[src/rtl/bcd_display_controller.sv]
// Sequential double-dabble binary-to-BCD converter (one bit per clock) with a
// start/busy/done handshake, latched result and four active-low 7-segment drivers.
module bcd_display_controller #(
    parameter int WIDTH         = 10,   // 4..13 so the result fits in four BCD digits
    parameter bit BLANK_LEADING = 1'b1
) (
    input  logic             Clock,
    input  logic             Resetn,
    input  logic [WIDTH-1:0] bin_in,
    input  logic             start,
    output logic             busy,
    output logic             done,
    output logic [15:0]      bcd_out,
    output logic [0:6]       HEX0,
    output logic [0:6]       HEX1,
    output logic [0:6]       HEX2,
    output logic [0:6]       HEX3
);

    localparam int CW = $clog2(WIDTH + 1);

    typedef enum logic [1:0] {
        IDLE,
        SHIFT,
        DONE
    } state_t;

    state_t           state;
    state_t           state_next;
    logic [WIDTH-1:0] shift_reg;
    logic [15:0]      scratch;
    logic [15:0]      scratch_adj;
    logic [CW-1:0]    count;

    // NOTE: sequential state uses non-blocking assignments so every register
    // samples pre-edge values regardless of statement order.
    always_ff @(posedge Clock or negedge Resetn) begin
        if (!Resetn) state <= IDLE;
        else         state <= state_next;
    end

    // NOTE: defaulting every always_comb output first prevents latch inference.
    always_comb begin
        state_next = state;
        case (state)
            IDLE:    if (start) state_next = SHIFT;
            SHIFT:   if (count == CW'(1)) state_next = DONE;
            DONE:    state_next = IDLE;
            default: state_next = IDLE;
        endcase
    end

    always_comb begin
        busy = (state == SHIFT);
    end

    // Add-3 correction applied to every digit before the shift.
    always_comb begin
        scratch_adj = scratch;
        for (int d = 0; d < 4; d++) begin
            if (scratch[4*d +: 4] >= 4'd5)
                scratch_adj[4*d +: 4] = scratch[4*d +: 4] + 4'd3;
        end
    end

    always_ff @(posedge Clock or negedge Resetn) begin
        if (!Resetn) begin
            shift_reg <= '0;
            scratch   <= '0;
            count     <= '0;
            bcd_out   <= '0;
            done      <= 1'b0;
        end else begin
            done <= (state == DONE);
            case (state)
                IDLE: begin
                    if (start) begin
                        shift_reg <= bin_in;
                        scratch   <= '0;
                        count     <= CW'(WIDTH);
                    end
                end
                SHIFT: begin
                    {scratch, shift_reg} <= {scratch_adj[14:0], shift_reg, 1'b0};
                    count                <= count - CW'(1);
                end
                DONE:    bcd_out <= scratch;
                default: ;
            endcase
        end
    end

    function automatic logic [0:6] seg7(input logic [3:0] digit);
        case (digit)
            4'd0:    seg7 = 7'b0000001;
            4'd1:    seg7 = 7'b1001111;
            4'd2:    seg7 = 7'b0010010;
            4'd3:    seg7 = 7'b0000110;
            4'd4:    seg7 = 7'b1001100;
            4'd5:    seg7 = 7'b0100100;
            4'd6:    seg7 = 7'b0100000;
            4'd7:    seg7 = 7'b0001111;
            4'd8:    seg7 = 7'b0000000;
            4'd9:    seg7 = 7'b0000100;
            default: seg7 = 7'b1111111;
        endcase
    endfunction

    logic blank1, blank2, blank3;

    // A digit blanks only when it and every digit above it are zero.
    always_comb begin
        blank3 = BLANK_LEADING && (bcd_out[15:12] == 4'd0);
        blank2 = blank3 && (bcd_out[11:8] == 4'd0);
        blank1 = blank2 && (bcd_out[7:4] == 4'd0);
        HEX0   = seg7(bcd_out[3:0]);
        HEX1   = blank1 ? 7'b1111111 : seg7(bcd_out[7:4]);
        HEX2   = blank2 ? 7'b1111111 : seg7(bcd_out[11:8]);
        HEX3   = blank3 ? 7'b1111111 : seg7(bcd_out[15:12]);
    end

endmodule

[config.mk]
export PLATFORM = ihp-sg13g2
export DESIGN_NAME = bcd_display_controller
export DESIGN_NICKNAME = d
export VERILOG_FILES = /design/src/rtl/bcd_display_controller.sv
export SDC_FILE = /design/constraint.sdc
export NUM_CORES = 1
export LEC_CHECK = 0
export BUFFER_PORTS_ARGS = -buffer_cell sg13g2_buf_2
export CELL_PAD_IN_SITES_DETAIL_PLACEMENT = 1
export CELL_PAD_IN_SITES_GLOBAL_PLACEMENT = 1
export CORE_MARGIN = 30
export CORE_UTILIZATION = 47
export DETAILED_ROUTE_END_ITERATION = 10
export HOLD_SLACK_MARGIN = 0.12
export MAX_ROUTING_LAYER = Metal4
export PLACE_DENSITY_LB_ADDON = 0.1
export SYNTH_ARGS = -nofsm -noshare
export SYNTH_HDL_FRONTEND = slang
export SYNTH_SLANG_ARGS = --single-unit
[constraint.sdc]
create_clock -name Clock -period 2.33 [get_ports Clock]
set_input_delay 0.466 -clock Clock [delete_from_list [all_inputs] [get_ports Clock]]
set_output_delay 0.466 -clock Clock [all_outputs]
set_load 0.02 [all_outputs]
# Yosys cells after proc, flatten, opt, wreduce, memory -nomap -nowiden
# Memory sizes are Yosys's and may differ from the RTL's.
# Index checks and enable logic that the tools add are counted.
[word_totals]
register_bits = 49
romBits = 448
out_inout_bits = 46
wordCells = 49
n_memories = 4
[mem_list]
columns = ["memory", "depth", "word_bits", "rd", "rd_ports_with_merged_regs", "wr", "line_no", "source"]
rows = [
  ["(name not given)", 16, 7, 1, 0, 0, "94", "case (digit)"],
  ["(name not given)", 16, 7, 1, 0, 0, "94", ""],
  ["(name not given)", 16, 7, 1, 0, 0, "94", ""],
  ["(name not given)", 16, 7, 1, 0, 0, "94", ""],
]
[op_classes]
add_sub_neg = 5
order_cmp = 4
eq_ne = 5
muxes = 16
n_reduce_logical = 9
[ops]
columns = ["cell", "count"]
rows = [
  ["16-bit case mux with 2 select lines", 1],
  ["7-bit two-way mux", 3],
  ["10-bit case mux with 2 select lines", 1],
  ["4-bit by 3-bit greater-or-equal comparator with 1-bit output, second input constant", 4],
  ["16-bit two-way mux", 1],
  ["4-bit two-way mux", 4],
  ["4-bit by 2-bit adder with 4-bit output, second input constant", 3],
  ["4-bit logical NOT", 3],
  ["10-bit two-way mux", 1],
  ["4-bit case mux with 2 select lines", 1],
  ["4-bit by 1-bit equality test with 1-bit output, second input constant", 1],
  ["2-bit two-way mux", 2],
  ["2-bit case mux with 2 select lines", 1],
  ["2-bit AND reduction", 2],
  ["4-bit by 1-bit subtractor with 4-bit output, second input constant", 1],
  ["3-bit by 2-bit adder with 3-bit output, second input constant", 1],
  ["3-bit two-way mux", 1],
  ["2-bit by 1-bit equality test with 1-bit output, second input constant", 1],
  ["2-bit equality test, second input constant", 1],
  ["1-bit logical AND", 2],
  ["2-bit logical NOT", 1],
  ["2-bit by 1-bit != test with 1-bit output, second input constant", 1],
  ["2-bit != test, second input constant", 1],
  ["2-bit nonzero test", 1],
]

# Logic depth before layout (Yosys ltp)
# Gate-level depths: netlist of run 1.
[logic_depth]
depth_word = 4
mapped_depth = 7
depth_no_buf = 4

# Least setup slack after synthesis of run 1
# Ideal clock, no wire load.
[synth_path]
kind = "register to output"
from = "reg bcd_out[14]"
to = "out HEX1[0] (netlist bit)"
arrival_time_ns = 1.193
required_ns = 1.864
slack_ns = 0.671
stages_incl_launch_ff = 6
path_cell_list = "dfrbpq_1 > buf_8 > nor4_2 > nand3b_1 > nor2b_1 > a221oi_1"
[synth_via]
elab_chain_cells = 4
[synth_rtl]
columns = ["item", "line_no", "source"]
rows = [
  ["from (decl)", "13", "output logic [15:0] bcd_out,"],
  ["from (signal assigned)", "87", "DONE: bcd_out <= scratch;"],
  ["4-bit logical NOT", "113", "blank3 = BLANK_LEADING && (bcd_out[15:12] == 4'd0);"],
  ["1-bit logical AND", "114", "blank2 = blank3 && (bcd_out[11:8] == 4'd0);"],
  ["1-bit logical AND", "115", "blank1 = blank2 && (bcd_out[7:4] == 4'd0);"],
  ["7-bit two-way mux", "117", "HEX1 = blank1 ? 7'b1111111 : seg7(bcd_out[7:4]);"],
  ["to (decl)", "15", "output logic [0:6] HEX1,"],
]
# Every way passes these cells.

# Final worst setup path of run 1
[layout_path]
from = "reg bcd_out[10]"
to = "out HEX1[0] (netlist bit)"
[layout_via]
elab_chain_cells = 4
[layout_rtl]
columns = ["item", "line_no"]
rows = [
  ["4-bit logical NOT", "114"],
  ["1-bit logical AND", "114"],
  ["1-bit logical AND", "115"],
  ["7-bit two-way mux", "117"],
]
# Every way passes these cells.

==> impl_metrics.py, run 1 <==
metrics = {
    "timing": {
        "worst_slack_ns": 0.492,
        "fmax_mhz": 544,
        "grt_setup_unrepaired": "false",
        "setup_viol_count_final": 0,
        "worstMarginPinSlew_ns": 0.346,
        "period_share_pct": 78.9,
        "final_hold_viol_count": 0,
        "tns_ns": 0,
        "drv_slew": 0,
        "min_period_ns": 1.84,
        "fin_skew_ns": 0.00551,
        "drv_fanout": 0,
        "slew_headroom_pct": 86.2,
    },
    "synthesis": {
        "synthDominantCellAreaShare_pct": 45.5,
        "synth_mux_area_share_pct": 4.13,
        "synth_xor_area_share_pct": 2.20,
        "syn_area_um2": 5270,
        "ys_seq_elements": 49,
        "synth_warnings": 1,
        "synth_top_area_cell": "dfrbpq_1",
        "synthCells": 354,
        "yosys.area_share.simple_pct": 21.6,
        "yosys.cell_types.count": 25,
        "syn_area_per_cell_um2": 14.9,
        "synth.top_cells.by_area": "dfrbpq_1, o21ai_1, a21oi_1",
        "synth_comb_area_leader": "simple AND/OR/NAND/NOR gates",
        "synth-seq-area-share_pct": 45.5,
        "synth_nets": 367,
        "synth_compound_area_share_pct": 19.6,
    },
    "grt": {
        "antenna_found_initial": 0,
        "grt_pass1_vias": 2693,
        "grt_usage_pct": 7.27,
        "grt_pass1_wl_um": 17400,
        "grt_overflow": 0,
        "grt_max_degree": 9,
    },
    "placed_design": {
        "place_ws_ns": 0.736,
        "placed_cell_area_um2": 5820,
        "dp_hpwl_um": 8630,
        "routabilityCongestion": 0.638,
        "portBuffers": 58,
    },
    "floorplan": {
        "core_area_um2": 10800,
        "tap_cells": 0,
        "die_h_um": 166,
        "start_util_pct": 48.9,
        "die_w_um": 166,
        "io_pins": 59,
        "die_area_um2": 27500,
        "rows": 27,
    },
    "cts": {
        "cts_tree": "done",
        "cts_max_level": 3,
        "numCtsBuffers": 9,
        "numClockSinks": 49,
        "cts_buffer_depth": 2,
        "path_clk_slew_ns": 0.05,
        "root_buffer": "buf_4",
        "cts_resized": 0,
        "holdBufCountCts": 0,
        "cts_setup_buffers": 0,
        "clk_latency_ns": 0.23,
    },
    "worst_setup_path": {
        "worstPathMaxFanout": 8,
        "worstSetupStartpointType": "flip-flop",
        "path_class": "reg -> out",
        "worstPathRequired_ns": 1.86,
        "end_kind": "primary output",
        "arrival_ns": 1.37,
        "r2r_cells": 5,
    },
    "layout": {
        "layout_common_cells": "buf_2, o21ai_1, dfrbpq_1",
        "antenna_cells": 0,
        "fillers": 786,
        "mostFrequentLayoutCell": "buf_2",
        "layout.nets": 450,
        "final_util_pct": 55.6,
        "fin_area_um2": 5990,
        "seq_area_um2": 2400,
        "multi_input_area_um2": 2510,
        "drive_gt1_share_pct": 15.4,
        "area_delta_synth_final_pct": 13.6,
    },
    "drt": {
        "antenna_left": 0,
        "wl_metal2_um": 6030,
        "first_pass_iters": 4,
        "drc": 0,
        "drt_first_iter_violations": 123,
        "via_per_inst": 5.98,
        "vias": 2645,
        "dr.max_layer_used": "Metal4",
        "wl_per_cell_um": 24.7,
        "wirelength_um": 10900,
        "dr_wl_metal4_um": 77,
        "dr_wl_metal3_um": 4820,
    },
    "worst_hold_path": {
        "whs_path_depth": 2,
        "hold_class": "reg -> reg",
    },
    "job": {
        "cap_violations": 0,
    },
    "status": {
        "status": "complete, no violations",
    },
}
==> area by class of cell <==
type / count / share of cell area [%]
Timing Repair Buffer: 97 / 13.5
Clock buffer: 9 / 2.18
Inverter: 19 / 1.73
Clock inverter: 7 / 0.636
Multi-Input combinational cell: 261 / 41.8
Sequential cell: 49 / 40.1
==> worst paths after layout <==
check / from / slack [ns] / end
setup / recovery: bcd_out[10] / 0.49 / HEX1[0]
hold / removal: shift_reg[7] / 0.30 / shift_reg[7]
setup reg to reg: state[1] / 0.96 / bcd_out[15]
hold reg to reg: shift_reg[7] / 0.30 / shift_reg[7]
max in group asynchronous: Resetn / 1.32 / shift_reg[8]
min in group asynchronous: Resetn / 0.47 / scratch[6]
==> per-stage QoR <==
stage	hold WS, ns	std cells
6_report	0.295	442
5_1_grt	0.310	442
4_1_cts	0.299	442
3_5_place_dp	0.283	426
3_3_place_gp	0.273	426
2_1_floorplan	0.263	354
==> worst max-delay path: stages, from the launching register on <==
cell	delay, ns
dfrbpq_1	0.24
nor3_1	0.20
nand3b_1	0.29
nor2b_1	0.15
a221oi_1	0.13
buf_2	0.14
==> Yosys cell counts (all sizes together) <==
| library cell | instances |
|---|---|
| nor2b | 6 |
| a221oi | 2 |
| buf | 25 |
| a22oi | 14 |
| nor4 | 4 |
| nor3 | 13 |
| a21o | 5 |
| o21ai | 50 |
| nand2b | 17 |
| xnor2 | 5 |
| nand3b | 5 |
| dfrbpq | 49 |
| nor2 | 24 |
| nand2 | 34 |
| or2 | 7 |
| inv | 19 |
| and2 | 11 |
| a21oi | 37 |
| nand3 | 12 |
| mux2 | 12 |
| xor2 | 3 |
==> per-layer routing <==
metal,vias to the layer above,global-route usage [%]
Metal2,1199,13.5
Metal4,0,0
Metal5,-,-
Metal3,20,8.10
Metal1,1426,-
==> cell families (layout without fill, tap and decap cells) <==
group,Yosys count,in the layout
AND/OR/NAND/NOR,133,133
flip-flops,49,49
XOR/XNOR,8,8
multiplexers,12,12
AO/OA/AOI/OAI,108,108
buffers and inverters,44,132
Power of run 1 is left out: the tool's default activity adds up to more than one toggle a clock period on the data nets, which glitch-free logic cannot reach.
==> run 2: changes to the inputs <==
--- a/config.mk
+++ b/config.mk
@@ -9,7 +9,7 @@
 export CELL_PAD_IN_SITES_DETAIL_PLACEMENT = 1
 export CELL_PAD_IN_SITES_GLOBAL_PLACEMENT = 1
 export CORE_MARGIN = 30
-export CORE_UTILIZATION = 47
+export CORE_UTILIZATION = 40
 export DETAILED_ROUTE_END_ITERATION = 10
 export HOLD_SLACK_MARGIN = 0.12
 export MAX_ROUTING_LAYER = Metal4
==> constraint.sdc (replaced) <==
create_clock -name Clock -period 1.6 [get_ports Clock]
set_input_delay 0.32 -clock Clock [delete_from_list [all_inputs] [get_ports Clock]]
set_output_delay 0.32 -clock Clock [all_outputs]
set_load 0.02 [all_outputs]
==> impl_metrics.py, run 2 (same netlist as run 1, synthesis figures left out) <==
metrics = {
    "worst_setup_path": {
        "worstPathRequired_ns": 1.28,
        "worstSetupStartpointType": "flip-flop",
        "reg2reg_slack_ns": 0.31,
        "end_kind": "primary output",
        "path_class": "reg -> out",
        "reg2reg_from": "state[0]",
        "startpoint": "bcd_out[15]",
        "worstPathMaxFanout": 7,
        "arrival_ns": 1.20,
        "r2r_cells": 5,
        "reg2reg_to": "shift_reg[2]",
    },
    "drt": {
        "first_pass_iters": 4,
        "antenna_left": 0,
        "wl_metal2_um": 6320,
        "drt_first_iter_violations": 120,
        "wl_per_cell_um": 25.3,
        "dr_wl_metal4_um": 46,
        "via_per_inst": 5.86,
        "vias": 2618,
        "wirelength_um": 11300,
        "dr_wl_metal3_um": 4940,
        "drc": 0,
    },
    "cts": {
        "cts_buffer_depth": 2,
        "path_clk_slew_ns": 0.05,
        "cts_tree": "done",
        "clk_latency_ns": 0.23,
        "cts_max_level": 3,
        "numCtsBuffers": 9,
        "root_buffer": "buf_4",
        "numClockSinks": 49,
    },
    "worst_hold_path": {
        "whs_path_depth": 2,
        "min_from": "shift_reg[1]",
        "hold_end": "shift_reg[1]",
        "hold_class": "reg -> reg",
    },
    "layout": {
        "mostFrequentLayoutCell": "buf_2",
        "antenna_cells": 0,
        "fillers": 922,
        "drive_gt1_share_pct": 17.9,
        "layout_common_cells": "buf_2, o21ai_1, dfrbpq_1",
        "area_delta_synth_final_pct": 14.9,
        "final_util_pct": 46.8,
        "layout.nets": 455,
        "fin_cells": 447,
    },
    "placed_design": {
        "dp_hpwl_um": 8710,
        "place_ws_ns": 0.272,
        "portBuffers": 58,
        "placed_cells": 426,
        "routabilityCongestion": 0.640,
    },
    "grt": {
        "grt_busiest_layer": "Metal2",
        "metal2_usage_pct": 12.6,
        "grt_overflow": 0,
        "grt_max_degree": 9,
        "use_metal3_pct": 7.74,
        "grt_pass1_vias": 2811,
        "antenna_found_initial": 0,
        "grt_usage_pct": 6.86,
        "grt_pass1_wl_um": 17900,
        "metal4_usage_pct": 0,
    },
    "floorplan": {
        "core_area_um2": 13000,
        "die_h_um": 175,
        "die_area_um2": 30600,
        "start_util_pct": 40.7,
        "tap_cells": 0,
        "io_pins": 59,
        "rows": 30,
        "die_w_um": 175,
    },
    "timing": {
        "worst_slack_ns": 0.0792,
        "fin_skew_ns": 0.00541,
        "worstMarginPinSlew_ns": 0.379,
        "slew_headroom_pct": 84.9,
        "setup_viol_count_final": 0,
        "period_share_pct": 95.1,
        "min_period_ns": 1.52,
        "grt_setup_unrepaired": "true",
        "final_hold_viol_count": 0,
        "drv_fanout": 0,
        "drv_slew": 0,
        "fmax_mhz": 658,
    },
    "job": {
        "cap_violations": 0,
    },
    "status": {
        "status": "complete, no violations",
    },
}
-- run 2: cell count changes in the layout (fill, tap and decap cells not counted), sizes merged --
cell  before  now
buf      106  111
-- run 2: worst max-delay path, cell delays in order, from the launching register on --
cell and delay, ns:
dfrbpq_2 0.22, nor4_2 0.17, nand3b_1 0.15, nor2b_2 0.12
a221oi_1 0.17, buf_2 0.15
-- run 2: metrics by stage --
step                setup TNS, ns  hold WS, ns  instance area (µm²)
floorplan                       0        0.263                 5270
global placement                0        0.275                 5830
detailed placement              0        0.283                 5830
CTS                             0        0.298                 6000
global route              -0.0129        0.320                 6060
finish                          0        0.294                 6060
-- run 2: cell type report --
cell class                 instances  area [µm²]  share of cell area [%]
clock buffer                       9         131                    2.16
multi-input combinational        261        2520                    41.5
timing repair buffer             102         862                    14.2
clock inverter                     7        38.1                   0.629
sequential                        49        2410                    39.7
inverter                          19         103                    1.71
-- run 2: worst max path at each step --
| stage | endpoint |
|---|---|
| 2_1_floorplan | HEX1[0] |
| 3_3_place_gp | HEX1[2] |
| 3_5_place_dp | HEX1[2] |
| 4_1_cts | HEX1[2] |
| 5_1_grt | HEX1[0] |
| 6_report | HEX1[0] |
-- run 2: repair_timing --
item	in CTS	in global routing
resized for setup	1	6
setup buffers	0	5
endpoints found under the setup margin	1	4
hold buffers	0	0
pin swaps	1	3
-- run 2: routing by layer --
metal | vias to the layer above | part of all wire (%)
Metal1 | 1436 | -
Metal2 | 1172 | 56
Metal3 | 10 | 44
Metal4 | 0 | 0.41
Metal5 | - | 0
Power of run 2 is left out for the same reason.
